### config.mk
export PLATFORM = ihp-sg13g2
export DESIGN_NAME = mem_arbiter_flat
export DESIGN_NICKNAME = d
export VERILOG_FILES = /design/src/rtl/mem_arbiter_if.sv /design/src/rtl/mem_arbiter.sv /design/src/flat_wrapper.sv
export SDC_FILE = /design/constraint.sdc
export NUM_CORES = 1
export LEC_CHECK = 0
export BUFFER_PORTS_ARGS = -buffer_cell sg13g2_buf_2
export CORE_MARGIN = 20
export CORE_UTILIZATION = 30
export CTS_CLUSTER_DIAMETER = 50
export DETAILED_ROUTE_END_ITERATION = 6
export MAX_ROUTING_LAYER = Metal4
export PLACE_DENSITY = 0.58
export SYNTH_ARGS = -nofsm -noshare
export SYNTH_HDL_FRONTEND = slang
export SYNTH_SLANG_ARGS = --single-unit
### constraint.sdc
create_clock -name clk -period 1 [get_ports clk]
set_input_delay 0.2 -clock clk [delete_from_list [all_inputs] [get_ports clk]]
set_output_delay 0.2 -clock clk [all_outputs]
set_load 0.05 [all_outputs]
### src/rtl/mem_arbiter_if.sv
// mem_arbiter_if: requester ports and shared memory bus for mem_arbiter.
// slave = arbiter side, master = requesters plus memory model.
interface mem_arbiter_if #(
  parameter int AW = 16,
  parameter int DW = 16
);
  logic          m0_req;
  logic          m0_we;
  logic [AW-1:0] m0_addr;
  logic [DW-1:0] m0_wdata;
  logic [DW-1:0] m0_rdata;
  logic          m0_ack;

  logic          m1_req;
  logic          m1_we;
  logic [AW-1:0] m1_addr;
  logic [DW-1:0] m1_wdata;
  logic [DW-1:0] m1_rdata;
  logic          m1_ack;

  logic [AW-1:0] mem_addr;
  logic [DW-1:0] mem_wdata;
  logic [DW-1:0] mem_rdata;
  logic          mem_read;
  logic          mem_write;

  logic          busy;
  logic          owner;

  modport slave (
    input  m0_req, m0_we, m0_addr, m0_wdata,
    output m0_rdata, m0_ack,
    input  m1_req, m1_we, m1_addr, m1_wdata,
    output m1_rdata, m1_ack,
    output mem_addr, mem_wdata, mem_read, mem_write,
    input  mem_rdata,
    output busy, owner
  );

  modport master (
    output m0_req, m0_we, m0_addr, m0_wdata,
    input  m0_rdata, m0_ack,
    output m1_req, m1_we, m1_addr, m1_wdata,
    input  m1_rdata, m1_ack,
    input  mem_addr, mem_wdata, mem_read, mem_write,
    output mem_rdata,
    input  busy, owner
  );
endinterface

### src/rtl/mem_arbiter.sv
// mem_arbiter: two-port sequencer for the shared memory bus.
// Define MEM_ARB_RR_EN for round-robin ties; default is port 0 priority.
module mem_arbiter #(
  parameter int AW       = 16,
  parameter int DW       = 16,
  parameter int WAIT_CYC = 2
) (
  input logic        clk,
  input logic        rst_b,
  mem_arbiter_if.slave bus
);

  if (WAIT_CYC < 1 || WAIT_CYC > 15) begin : g_bad_wait
    $error("mem_arbiter: WAIT_CYC must be 1..15");
  end

  localparam logic [3:0] CNT_INIT = 4'(WAIT_CYC - 1);

  typedef enum logic [1:0] {
    IDLE   = 2'd0,
    ACCESS = 2'd1,
    RESP   = 2'd2
  } state_t;

  state_t        state;
  logic [3:0]    cnt;
  logic          we_q;
  logic          own_q;
  logic          busy_q;
  logic          rd_q;
  logic          wr_q;
  logic          ack0_q;
  logic          ack1_q;
  logic [AW-1:0] addr_q;
  logic [DW-1:0] wdata_q;
  logic [DW-1:0] rdata0_q;
  logic [DW-1:0] rdata1_q;

  logic          any_req;
  logic          pick;
  logic          win_we;
  logic [AW-1:0] win_addr;
  logic [DW-1:0] win_wdata;

  // Pick the winner among requests sampled in IDLE.
  always_comb begin
    any_req = bus.m0_req | bus.m1_req;
`ifdef MEM_ARB_RR_EN
    pick = (bus.m0_req & bus.m1_req) ? ~own_q : ~bus.m0_req;
`else
    pick = ~bus.m0_req;
`endif
    win_we    = pick ? bus.m1_we    : bus.m0_we;
    win_addr  = pick ? bus.m1_addr  : bus.m0_addr;
    win_wdata = pick ? bus.m1_wdata : bus.m0_wdata;
  end

  // Access sequencer with registered bus, ack and read-data outputs.
  always_ff @(posedge clk or negedge rst_b) begin
    if (!rst_b) begin
      state    <= IDLE;
      cnt      <= '0;
      we_q     <= 1'b0;
      own_q    <= 1'b0;
      busy_q   <= 1'b0;
      rd_q     <= 1'b0;
      wr_q     <= 1'b0;
      ack0_q   <= 1'b0;
      ack1_q   <= 1'b0;
      addr_q   <= '0;
      wdata_q  <= '0;
      rdata0_q <= '0;
      rdata1_q <= '0;
    end else begin
      unique case (state)
        IDLE: begin
          ack0_q <= 1'b0;
          ack1_q <= 1'b0;
          if (any_req) begin
            addr_q  <= win_addr;
            wdata_q <= win_wdata;
            we_q    <= win_we;
            own_q   <= pick;
            cnt     <= CNT_INIT;
            rd_q    <= ~win_we;
            wr_q    <= win_we;
            busy_q  <= 1'b1;
            state   <= ACCESS;
          end
        end
        ACCESS: begin
          if (cnt == 4'd0) begin
            rd_q  <= 1'b0;
            wr_q  <= 1'b0;
            state <= RESP;
            unique case (1'b1)
              own_q: begin
                ack1_q <= 1'b1;
                if (!we_q) rdata1_q <= bus.mem_rdata;
              end
              default: begin
                ack0_q <= 1'b1;
                if (!we_q) rdata0_q <= bus.mem_rdata;
              end
            endcase
          end else begin
            cnt <= cnt - 4'd1;
          end
        end
        RESP: begin
          ack0_q <= 1'b0;
          ack1_q <= 1'b0;
          busy_q <= 1'b0;
          state  <= IDLE;
        end
        default: begin
          state <= IDLE;
        end
      endcase
    end
  end

  assign bus.mem_addr  = addr_q;
  assign bus.mem_wdata = wdata_q;
  assign bus.mem_read  = rd_q;
  assign bus.mem_write = wr_q;
  assign bus.m0_ack    = ack0_q;
  assign bus.m1_ack    = ack1_q;
  assign bus.m0_rdata  = rdata0_q;
  assign bus.m1_rdata  = rdata1_q;
  assign bus.busy      = busy_q;
  assign bus.owner     = own_q;

endmodule

### src/flat_wrapper.sv
// flat-port wrapper written by rule: the top's interface ports become plain ports
module mem_arbiter_flat 
#(
  parameter int AW       = 16,
  parameter int DW       = 16,
  parameter int WAIT_CYC = 2
)
  (clk, rst_b, bus_m0_req, bus_m0_we, bus_m0_addr, bus_m0_wdata, bus_m0_rdata, bus_m0_ack, bus_m1_req, bus_m1_we, bus_m1_addr, bus_m1_wdata, bus_m1_rdata, bus_m1_ack, bus_mem_addr, bus_mem_wdata, bus_mem_read, bus_mem_write, bus_mem_rdata, bus_busy, bus_owner);
  mem_arbiter_if #(.AW(AW), .DW(DW)) bus_i ();
  input logic clk;
  input logic rst_b;
  input wire logic [$bits(bus_i.m0_req)-1:0] bus_m0_req;
  input wire logic [$bits(bus_i.m0_we)-1:0] bus_m0_we;
  input wire logic [$bits(bus_i.m0_addr)-1:0] bus_m0_addr;
  input wire logic [$bits(bus_i.m0_wdata)-1:0] bus_m0_wdata;
  output wire logic [$bits(bus_i.m0_rdata)-1:0] bus_m0_rdata;
  output wire logic [$bits(bus_i.m0_ack)-1:0] bus_m0_ack;
  input wire logic [$bits(bus_i.m1_req)-1:0] bus_m1_req;
  input wire logic [$bits(bus_i.m1_we)-1:0] bus_m1_we;
  input wire logic [$bits(bus_i.m1_addr)-1:0] bus_m1_addr;
  input wire logic [$bits(bus_i.m1_wdata)-1:0] bus_m1_wdata;
  output wire logic [$bits(bus_i.m1_rdata)-1:0] bus_m1_rdata;
  output wire logic [$bits(bus_i.m1_ack)-1:0] bus_m1_ack;
  output wire logic [$bits(bus_i.mem_addr)-1:0] bus_mem_addr;
  output wire logic [$bits(bus_i.mem_wdata)-1:0] bus_mem_wdata;
  output wire logic [$bits(bus_i.mem_read)-1:0] bus_mem_read;
  output wire logic [$bits(bus_i.mem_write)-1:0] bus_mem_write;
  input wire logic [$bits(bus_i.mem_rdata)-1:0] bus_mem_rdata;
  output wire logic [$bits(bus_i.busy)-1:0] bus_busy;
  output wire logic [$bits(bus_i.owner)-1:0] bus_owner;
  assign bus_i.m0_req = bus_m0_req;
  assign bus_i.m0_we = bus_m0_we;
  assign bus_i.m0_addr = bus_m0_addr;
  assign bus_i.m0_wdata = bus_m0_wdata;
  assign bus_m0_rdata = bus_i.m0_rdata;
  assign bus_m0_ack = bus_i.m0_ack;
  assign bus_i.m1_req = bus_m1_req;
  assign bus_i.m1_we = bus_m1_we;
  assign bus_i.m1_addr = bus_m1_addr;
  assign bus_i.m1_wdata = bus_m1_wdata;
  assign bus_m1_rdata = bus_i.m1_rdata;
  assign bus_m1_ack = bus_i.m1_ack;
  assign bus_mem_addr = bus_i.mem_addr;
  assign bus_mem_wdata = bus_i.mem_wdata;
  assign bus_mem_read = bus_i.mem_read;
  assign bus_mem_write = bus_i.mem_write;
  assign bus_i.mem_rdata = bus_mem_rdata;
  assign bus_busy = bus_i.busy;
  assign bus_owner = bus_i.owner;
  mem_arbiter #(.AW(AW), .DW(DW), .WAIT_CYC(WAIT_CYC)) u_core (.clk(clk), .rst_b(rst_b), .bus(bus_i));
endmodule
==> parameters.txt, run 1 <==
Parameter                              Value

Status
  Result of the run    finished with violations
  Violated checks    fanout limit, setup timing

Floorplan
  Initial Util    0.309
  Core footprint    0.0200 mm^2
  Horizontal die dimension    183 um
  TAP cells    0
  Die boundary height    183 um
  Overall die area    0.0337 mm^2
  Cell row count    37
  I/O pin cnt    156

Synth
  Complex-gate fraction of the synthesized area    0.0235
  Xor and xnor fraction of the mapped netlist area    0
  Fraction of synthesized area in multiplexers    0.293
  Net count after synthesis    322
  Register bit total from synthesis    77
  Top area cells in the synthesized netlist    dfrbpq_1 (61%), mux2_1 (27%), mux2_2 (1.9%)
  Share of synthesized cell area in and, or, nand and nor gates    0.0409
  Combinational family with the most area after synthesis    multiplexers
  Commonest register cell after synthesis    dfrbpq_1
  Unique cell type count in the Yosys netlist    26
  Number of instances in the synthesized netlist    236
  Portion of the post-synthesis area used by sequential elements    0.611
  Top post-synthesis cells by count    mux2_1 (93), dfrbpq_1 (77), nor2_1 (7)
  Library cell occupying the most area in the post-synthesis netlist    dfrbpq_1
  Yosys Warn Count    1
  Area share of the leading cell type in the synthesized netlist    0.611
  Mapped Area    0.00617 mm^2
  Most common cell in the synthesized netlist    mux2_1
  Post-Synthesis Mean Instance Area    26.2 um^2

Clock network
  Latest clock arrival within the worst-skew pair    0.29 ns
  CTS tree    built
  Maximum level of the CTS H-tree    4
  Buffer type at the clock tree root    buf_8
  Clock transition at the register clock pins on the worst setup and hold paths after CTS    0.03 ns
  Inserted Clock Buffers    17
  Number of hold buffers added after cts    0
  Sinks on Clock Net    77
  Clock buffer depth    2

Route
  Wire length on Metal2    6910 um
  TritonRoute pass-1 iters    4
  ANT nets after route    0
  Number of DRC markers in iteration 0    33
  Routed length on Metal3    6850 um
  WL final    13800 um
  Total via count in the routed design    2463
  Total Metal4 wirelength after detailed routing    37 um
  Number of vias per cell    5.34
  DR DRC count    0
  Routed wire length per instance    29.9 um

Global route
  Wire length of the first global-routing pass    20900 um
  All-layer global routing usage    0.0785
  Number of global-route vias before repair    2892
  Largest net degree at the start of global routing    17
  Total congestion overflow after global routing    0
  Antenna violations before repair    0

Power
  Total power draw    16.3 mW
  Leakage power of the design    773 nW
  PwrDens    1810 mW/mm^2
  Peak supply drop    18.3 mV

Placement
  Detailed Place HPWL    11300 um
  Place WS    -0.207 ns
  Global placement routability congestion    0.737
  Buffers on Ports    155
  DP Cell Count    426

Layout
  Filler-free cell count of the finished design    461
  Growth of design area from synthesis to finish    45.6%
  Fraction of final layout cells with drive strength greater than 1    0.460
  Layout Nets    534
  Final Util    0.449
  Number of diodes    0

Worst setup path
  Category of the worst setup path capture point    flip-flop
  CP Data Required Time    1.17 ns
  Type of element launching the critical path    flip-flop
  Setup slack of the worst register-to-register path    -0.004 ns
  Setup Crit Path Kind    reg2reg
  Arrival time at the worst endpoint    1.17 ns
  Maximum net fanout on the critical path    8

STA
  TNS Setup    -0.00619 ns
  Number of max-fanout violations in the final report    1
  Number of setup violations in the final report    2
  Shortest period the worst path allows    1.00 ns
  Maximum clock frequency    996 MHz
  Max-slew headroom    0.903
  Final-report hold violation count    0
  Setup repair after global routing missed its margin    true
  Slew at the pin closest to its max-slew limit    0.243 ns
  Setup clock skew after layout    0.00477 ns
  Number of slew-limit violations in the final report    0
  Final worst path period share    1.00
  Final worst setup slack    -0.00362 ns

Min path
  Class of the tightest hold or removal check    in2reg

Run
  Max cap viols    0
## stage by stage
| step | hold slack, ns | area, um^2 |
|---|---|---|
| after CTS | 0.0758 | 8940 |
| after global placement | 0.273 | 8030 |
| after detailed placement | 0.281 | 8050 |
| after global routing | 0.0721 | 8980 |
| final | 0.106 | 8980 |
| after floorplan | 0.273 | 6190 |
## worst paths after layout
check                                  start                 endpoint  cells after the start
setup / recovery               u_core.cnt[3]   u_core.bus.m1_rdata[9]                      5
hold / removal              bus_mem_rdata[5]   u_core.bus.m1_rdata[5]                      2
setup reg to reg               u_core.cnt[3]   u_core.bus.m1_rdata[9]                      5
hold reg to reg            u_core.bus.m1_ack        u_core.bus.m1_ack                      2
max in group asynchronous              rst_b  u_core.bus.mem_wdata[7]                      2
min in group asynchronous              rst_b   u_core.bus.mem_addr[0]                      1
## placed cells by master, fill, tap and decap left out, drive strengths merged
cell | synthesis | layout
o21ai | 5 | 5
nor2 | 8 | 8
nand2b | 2 | 2
or2 | 2 | 2
nand4 | 1 | 1
buf | 12 | 234
inv | 6 | 9
and2 | 2 | 2
dfrbpq | 77 | 77
nand3 | 2 | 2
nor2b | 3 | 3
nand2 | 2 | 2
or3 | 1 | 1
nor4 | 3 | 3
nor3 | 1 | 1
a22oi | 3 | 3
a21oi | 6 | 6
a21o | 1 | 1
mux2 | 99 | 99
## flip-flops by register name, summed over array words and instances, names as in the netlist
register,cells
u_core.bus.busy,1
u_core.bus.m0_ack,1
u_core.bus.m0_rdata,16
u_core.bus.m1_ack,1
u_core.bus.m1_rdata,16
u_core.bus.mem_addr,16
u_core.bus.mem_read,1
u_core.bus.mem_wdata,16
u_core.bus.mem_write,1
u_core.bus.owner,1
u_core.cnt,4
u_core.state,2
u_core.we_q,1
## power breakdown
| part | switching, mW | total, mW | internal (mW) |
|---|---|---|---|
| Combinational | 3.55 | 5.98 | 2.43 |
| Clock | 1.03 | 3.56 | 2.53 |
| Sequential | 0.501 | 6.73 | 6.23 |
| Total | 5.07 | 16.3 | 11.2 |
## layout make-up
class,instances,area [um^2]
inverters,6,32.7
fillers,1144,11000
repair buffers,205,2120
flip-flops and latches,77,3780
clock inverters,3,16.3
clock buffers,29,836
multi-input cells,141,2200
## routing by layer
layer / part of all wire / GRT usage / up-vias
Metal5: 0 / - / -
Metal4: 0.0027 / 0 / 0
Metal3: 0.50 / 0.102 / 11
Metal2: 0.50 / 0.127 / 1107
Metal1: - / - / 1345
## worst max-delay path, stage by stage, from the launching register on
cell and delay, ns:
dfrbpq_2 0.18, nor4_2 0.20, nand4_1 0.14, buf_4 0.13, buf_8 0.09, mux2_1 0.13
## timing repair
action	in CTS	in global routing
setup buffers	2	1
endpoints found under the setup margin	15	38
endpoints found under the hold margin	0	0
resized for setup	5	6
pin swaps	2	3
## logic make-up (layout without fill, tap and decap cells)
family | after synthesis | count (layout)
buffers and inverters | 18 | 243
AND/OR/NAND/NOR | 27 | 27
flip-flops | 77 | 77
AO/OA/AOI/OAI | 15 | 15
multiplexers | 99 | 99
Power figures use the tool's default switching activity.
==> inputs of run 2 (changes only) <==
--- a/config.mk
+++ b/config.mk
@@ -5,6 +5,7 @@
 export SDC_FILE = /design/constraint.sdc
 export NUM_CORES = 1
 export LEC_CHECK = 0
+export ABC_AREA = 1
 export BUFFER_PORTS_ARGS = -buffer_cell sg13g2_buf_2
 export CORE_MARGIN = 20
 export CORE_UTILIZATION = 30
==> run 2 against run 1 <==
Against the previous run:
- the run ends with fanout limit unresolved
- sequential share of layout area is 1.2 points lower
- wire length is 15% higher
- critical path depth is 3 higher
- power is 2.1% higher
- non-clock buffer count is 27 higher
- critical path type unchanged
- critical endpoint is now u_core.bus.m1_rdata[14]
==> parameters.txt, run 2 <==
Parameter                              Value

Placement
  Place WS    -0.0102 ns (+0.197 ns)
  Buffers on Ports    155 (unchanged)
  Detailed Place HPWL    13200 um (+16%)
  Total placed instance area    0.00829 mm^2 (+3.0%)
  Global placement routability congestion    0.767 (+4.0%)
  DP Cell Count    589 (+38%)

Synth
  Yosys Warn Count    1 (unchanged)
  Mapped Area    0.00630 mm^2 (+2.1%)
  Commonest register cell after synthesis    dfrbpq_1
  Area share of the leading cell type in the synthesized netlist    0.599 (-0.0125)
  Library cell occupying the most area in the post-synthesis netlist    dfrbpq_1
  Register bit total from synthesis    77 (unchanged)
  Unique cell type count in the Yosys netlist    16 (-38%)
  Net count after synthesis    471 (+46%)
  Portion of the post-synthesis area used by sequential elements    0.599 (-0.0125)
  Post-Synthesis Mean Instance Area    16.4 um^2 (-37%)
  Top area cells in the synthesized netlist    dfrbpq_1 (60%), nand2_1 (13%), o21ai_1 (9.5%)
  Top post-synthesis cells by count    nand2_1 (117), dfrbpq_1 (77), o21ai_1 (66)
  Most common cell in the synthesized netlist    nand2_1
  Number of instances in the synthesized netlist    385 (+63%)

Route
  Number of vias per cell    5.21 (-2.4%)
  Total via count in the routed design    3268 (+33%)
  ANT nets after route    0 (unchanged)
  Number of DRC markers in iteration 0    108 (+230%)
  WL final    15900 um (+15%)
  Routed wire length per instance    25.4 um (-15%)
  DR DRC count    0 (unchanged)
  TritonRoute pass-1 iters    4 (unchanged)

Status
  Result of the run    finished with violations
  Violated checks    fanout limit

Run
  Max cap viols    0 (unchanged)

Global route
  All-layer global routing usage    0.0867 (+0.00813)
  Largest net degree at the start of global routing    17 (unchanged)
  GR Metal3 Demand/Resource    0.117 (+0.0148)
  GR Util Metal4    0 (unchanged)
  Antenna violations before repair    0 (unchanged)
  Wire length of the first global-routing pass    23600 um (+13%)
  Number of global-route vias before repair    3558 (+23%)
  Total congestion overflow after global routing    0 (unchanged)
  Metal2 global-route usage    0.134 (+0.00774)
  Global-route layer with the greatest usage    Metal2

Worst setup path
  CP Data Required Time    1.17 ns (about the same)
  Arrival time at the worst endpoint    1.12 ns (-0.05 ns)
  Setup Crit Path Kind    reg2reg
  Maximum net fanout on the critical path    7 (-1)
  Type of element launching the critical path    flip-flop
  Category of the worst setup path capture point    flip-flop

Layout
  Growth of design area from synthesis to finish    46.6%
  Fraction of final layout cells with drive strength greater than 1    0.349 (-0.111)
  Count of filler cells inserted in the layout    1224 (+7.0%)
  Final Util    0.457 (+0.00818)
  Most frequent cells in the layout    buf_2 (172), nand2_1 (116), dfrbpq_1 (75), o21ai_1 (66), buf_1 (54)
  Post-layout instance area    0.00924 mm^2 (+2.8%)
  Filler-free cell count of the finished design    627 (+36%)
  Layout Nets    700 (+31%)
  Most frequent standard cell in the layout excluding fill and tap cells    buf_2
  Number of diodes    0 (unchanged)

STA
  Final-report hold violation count    0 (unchanged)
  Slew at the pin closest to its max-slew limit    0.223 ns (-0.0205 ns)
  Maximum clock frequency    1060 MHz (+6.5%)
  Setup repair after global routing missed its margin    true
  Number of slew-limit violations in the final report    0 (unchanged)
  Number of setup violations in the final report    0 (-2)
  Final worst path period share    0.942 (-0.0612)
  Setup clock skew after layout    0.00668 ns (+0.00191 ns)
  Final worst setup slack    0.0576 ns (+0.0612 ns)
  Max-slew headroom    0.911 (+0.00819)
  Number of max-fanout violations in the final report    1 (unchanged)
  Shortest period the worst path allows    0.942 ns (-0.0612 ns)
  TNS Setup    0 ns (+0.00619 ns)

Floorplan
  Die boundary height    185 um (+0.81%)
  Initial Util    0.312 (+0.00330)
  Overall die area    0.0342 mm^2 (+1.6%)
  I/O pin cnt    156 (unchanged)
  Cell row count    37 (unchanged)
  Core footprint    0.0202 mm^2 (+1.0%)
  Horizontal die dimension    185 um (+0.81%)
  TAP cells    0 (unchanged)

Clock network
  Maximum level of the CTS H-tree    4 (unchanged)
  Clock transition at the register clock pins on the worst setup and hold paths after CTS    0.03 ns (about the same)
  CTS tree    built
  Latest clock arrival within the worst-skew pair    0.29 ns (about the same)
  Clock buffer depth    2 (unchanged)
  Buffer type at the clock tree root    buf_8
  Inserted Clock Buffers    17 (unchanged)
  Sinks on Clock Net    77 (unchanged)

Min path
  Class of the tightest hold or removal check    in2reg

Power
  Peak supply drop    28.0 mV (+53%)
  PwrDens    1800 mW/mm^2 (-0.72%)
  Leakage power of the design    751 nW (-2.9%)
-- run 2: changes by cell type after synthesis, moves of 6 or more --
cell      before  now
nand3_1        2   41
mux2_2         6    0
o21ai_1        5   66
buf_1          4   20
nand2b_1       2   35
mux2_1        93    0
nand2_1        2  117
-- run 2: path summary, 6_finish.rpt --
check / startpoint / to / slack [ns] / depth (start not counted)
worst min-delay path: bus_m0_req / u_core.bus.owner / 0.09 / 2
max in group asynchronous: rst_b / u_core.bus.m1_rdata[6] / 0.48 / 3
worst min register to register: u_core.bus.m0_rdata[10] / u_core.bus.m0_rdata[10] / 0.28 / 2
worst max-delay path: u_core.cnt[0] / u_core.bus.m1_rdata[14] / 0.06 / 8
min in group asynchronous: rst_b / u_core.bus.mem_addr[13] / 0.17 / 1
worst max register to register: u_core.cnt[0] / u_core.bus.m1_rdata[14] / 0.06 / 8
-- run 2: power by group --
| part | switching [mW] | internal (mW) |
|---|---|---|
| clock | 1.04 | 2.53 |
| combinational | 4.18 | 2.06 |
| sequential | 0.529 | 6.27 |
| total | 5.75 | 10.9 |
-- run 2: critical path, cell delays in order, from the launching register on --
cell and delay, ns:
dfrbpq_1 0.18, nor2_2 0.06, nand3_1 0.11, nor2_2 0.10, buf_8 0.10, nand2_2 0.06, buf_2 0.11, nand2_1 0.05
nand2_1 0.05
-- run 2: final cells by class --
class	count	area, um^2	share of cell area
Sequential cell	77	3780	0.409
Inverter	10	56.2	0.00609
Timing Repair Buffer	232	2240	0.242
Clock inverter	3	16.3	0.00177
Multi-Input combinational cell	276	2320	0.251
Clock buffer	29	836	0.0905
-- run 2: metal layers --
| metal | part of all wire | wire length [um] | vias up |
|---|---|---|---|
| Metal1 | - | - | 1794 |
| Metal2 | 0.46 | 7370 | 1442 |
| Metal3 | 0.53 | 8390 | 32 |
| Metal4 | 0.0093 | 148 | 0 |
| Metal5 | 0 | 0 | - |
-- run 2: through the flow --
| stage | power, mW | hold WS [ns] |
|---|---|---|
| after floorplan | 10.5 | 0.273 |
| after global placement | 12.9 | 0.275 |
| after detailed placement | 13.0 | 0.277 |
| after CTS | 16.6 | 0.0688 |
| after global routing | 17.4 | 0.0627 |
| final | 16.6 | 0.0867 |
-- run 2: logic make-up (layout without fill, tap and decap cells) --
logic type      after synthesis  in the layout  share of synthesized area
compound gates               72             72                      0.105
xor+xnor                      1              1                    0.00230
simple gates                203            203                      0.260
buf+inv                      32            274                     0.0346
flops                        77             77                      0.599
-- run 2: repair_timing --
item / CTS / global route
setup endpoints to repair: 0 / 35
setup buffers: 0 / 6
hold buffers: 0 / 0
endpoints found under the hold margin: 0 / 0
gates resized for setup: 0 / 14
==> inputs of run 3 (changes only) <==
--- a/config.mk
+++ b/config.mk
@@ -13,6 +13,8 @@
 export DETAILED_ROUTE_END_ITERATION = 6
 export MAX_ROUTING_LAYER = Metal4
 export PLACE_DENSITY = 0.58
+export RECOVER_POWER = 100
+export REMOVE_ABC_BUFFERS = 1
 export SYNTH_ARGS = -nofsm -noshare
 export SYNTH_HDL_FRONTEND = slang
 export SYNTH_SLANG_ARGS = --single-unit
==> run 3 against run 2 <==
Against the previous run:
- the flow still finishes with violations (fanout limit)
- worst hold slack got worse by 0.0082 ns
- first-iteration DRC count up 5.6%
- cell count shrank 2.9%
- largest power group unchanged
- maximum frequency decreased by 4.0%
- cell area down 0.22%
- clock power decreased by 5%
- largest cell class unchanged
- non-clock buffer count down 6
- worst setup slack got worse by 0.039 ns
- highest routed layer unchanged
- global-route usage is 0.35 points higher
==> parameters.txt, run 3 (synthesis gave the netlist of run 2 again) <==
Parameter                              Value

Placement
  Detailed Place HPWL    13500 um (+2.4%)
  Global placement routability congestion    0.770 (+0.46%)
  Place WS    -0.0886 ns (-0.0784 ns)
  Buffers on Ports    155 (unchanged)

Worst setup path
  Worst reg2reg startpoint    u_core.cnt[0]
  CP max stage delay    0.18 ns (about the same)
  Category of the worst setup path capture point    flip-flop
  Type of element launching the critical path    flip-flop
  CP Data Required Time    1.17 ns (about the same)
  Endpoint of the most critical register-to-register path    u_core.bus.m0_rdata[8]
  Arrival time at the worst endpoint    1.15 ns (+0.03 ns)
  Cell with the largest stage delay on the worst path    dfrbpq_1
  Dominant cell type by count on the critical path    buf_8
  Maximum net fanout on the critical path    8 (+1)
  Setup Crit Path Kind    reg2reg
  Setup slack of the worst register-to-register path    0.02 ns (-0.04 ns)
  Register-to-Register Path Depth    8 (unchanged)
  Cell-by-cell listing of the critical path    nor2_2 -> nand3_1 -> nor2_2 -> buf_8 -> buf_8 -> buf_8 -> nand3_1 -> nand2_1

Layout
  Count of filler cells inserted in the layout    1245 (+1.7%)
  Growth of design area from synthesis to finish    46.3%
  Most frequent standard cell in the layout excluding fill and tap cells    buf_2
  Most frequent cells in the layout    buf_2 (162), nand2_1 (114), dfrbpq_1 (76), o21ai_1 (66), nand3_1 (41)
  Number of diodes    0 (unchanged)
  Final Util    0.456 (-0.000987)
  Layout Nets    694 (-0.86%)
  Fraction of final layout cells with drive strength greater than 1    0.360 (+0.0103)

STA
  Setup repair after global routing missed its margin    true
  Number of slew-limit violations in the final report    0 (unchanged)
  Number of max-fanout violations in the final report    1 (unchanged)
  Max-slew headroom    0.903 (-0.00809)
  Shortest period the worst path allows    0.982 ns (+0.0391 ns)
  Final worst path period share    0.982 (+0.0391)
  Final-report hold violation count    0 (unchanged)
  Slew at the pin closest to its max-slew limit    0.243 ns (+0.0203 ns)
  Maximum clock frequency    1020 MHz (-4.0%)
  Final worst setup slack    0.0185 ns (-0.0391 ns)
  TNS Setup    0 ns (unchanged)
  Setup clock skew after layout    0.00869 ns (+0.00201 ns)
  Number of setup violations in the final report    0 (unchanged)

Floorplan
  I/O pin cnt    156 (unchanged)
  Die boundary height    185 um (unchanged)
  Initial Util    0.312 (unchanged)
  Core footprint    0.0202 mm^2 (unchanged)
  TAP cells    0 (unchanged)
  Cell row count    37 (unchanged)
  Horizontal die dimension    185 um (unchanged)
  Overall die area    0.0342 mm^2 (unchanged)

Route
  WL final    16500 um (+3.4%)
  Number of vias per cell    5.36 (+2.9%)
  ANT nets after route    0 (unchanged)
  DR DRC count    0 (unchanged)
  Number of DRC markers in iteration 0    114 (+5.6%)
  Total via count in the routed design    3266 (-0.061%)
  TritonRoute pass-1 iters    4 (unchanged)
  Routed wire length per instance    27.0 um (+6.4%)

Clock network
  Clock transition at the register clock pins on the worst setup and hold paths after CTS    0.03 ns (about the same)
  Buffer type at the clock tree root    buf_8
  Sinks on Clock Net    77 (unchanged)
  Inserted Clock Buffers    17 (unchanged)
  Maximum level of the CTS H-tree    4 (unchanged)
  Latest clock arrival within the worst-skew pair    0.29 ns (about the same)
  Clock buffer depth    2 (unchanged)
  CTS tree    built
  Number of hold buffers added after cts    0 (unchanged)

Run
  Max cap viols    0 (unchanged)

Global route
  All-layer global routing usage    0.0901 (+0.00345)
  Largest net degree at the start of global routing    17 (unchanged)
  Wire length of the first global-routing pass    24800 um (+4.9%)
  Total congestion overflow after global routing    0 (unchanged)
  Number of global-route vias before repair    3683 (+3.5%)
  Antenna violations before repair    0 (unchanged)

Min path
  Hold Path Cell Cnt    2 (unchanged)
  Worst min-delay path startpoint    bus_m0_req
  Worst hold endpoint    u_core.bus.owner
  Class of the tightest hold or removal check    in2reg

Power
  Total power draw    16.7 mW (+0.30%)
  Leakage power of the design    752 nW (about the same)
  PwrDens    1810 mW/mm^2 (+0.52%)
  Peak supply drop    21.3 mV (-24%)

Status
  Result of the run    finished with violations
  Violated checks    fanout limit
## run 3: cell type report
type	count	area, um^2	share of cell area
inverter	10	54.4	0.00590
timing repair buffer	226	2300	0.249
clock buffer	17	749	0.0813
multi-input combinational	276	2330	0.253
sequential	77	3770	0.409
clock inverter	3	16.3	0.00177
## run 3: metal layers
metal	wire, um	track usage	up-vias
Metal1	-	-	1779
Metal3	8860	0.125	23
Metal2	7490	0.134	1464
Metal5	0	-	-
Metal4	108	0	0
## run 3: metrics by stage
stage | std cells | hold slack (ns) | instance area (um^2)
2_1_floorplan | 363 | 0.273 | 6140
3_3_place_gp | 583 | 0.275 | 8340
3_5_place_dp | 585 | 0.278 | 8360
4_1_cts | 606 | 0.0690 | 9150
5_1_grt | 609 | 0.0587 | 9220
6_report | 609 | 0.0785 | 9220
## run 3: worst max-delay path by stage
stage	slack [ns]	from	cells past startpoint	to
after global routing	-0.02	u_core.cnt[2]	8	u_core.bus.m0_rdata[8]
after detailed placement	-0.09	bus_m0_req	8	u_core.bus.mem_addr[8]
after CTS	0.001	u_core.state[0]	8	u_core.bus.mem_wdata[7]
after floorplan	-1.49	bus_m0_req	4	u_core.cnt[0]
final	0.02	u_core.cnt[0]	8	u_core.bus.m0_rdata[8]
after global placement	0.02	bus_m0_req	7	u_core.cnt[0]
## run 3: worst max-delay path, delay by kind of cell (launching register included)
family,cells,cell delay (ns)
DFF,1,0.18
buffers and inverters,3,0.25
and+or+nand+nor,5,0.43
## run 3: power by group
group          total [mW]  internal (mW)  switching [mW]
clock network        3.40           2.40           0.999
logic                6.48           2.22            4.26
registers            6.79           6.26           0.525
total                16.7           10.9            5.78
## run 3: timing repair
item,in CTS,in global routing
resized for setup,5,16
pin swaps,2,7
cloned,0,0
setup buffers,1,3
setup endpoints to repair,9,46
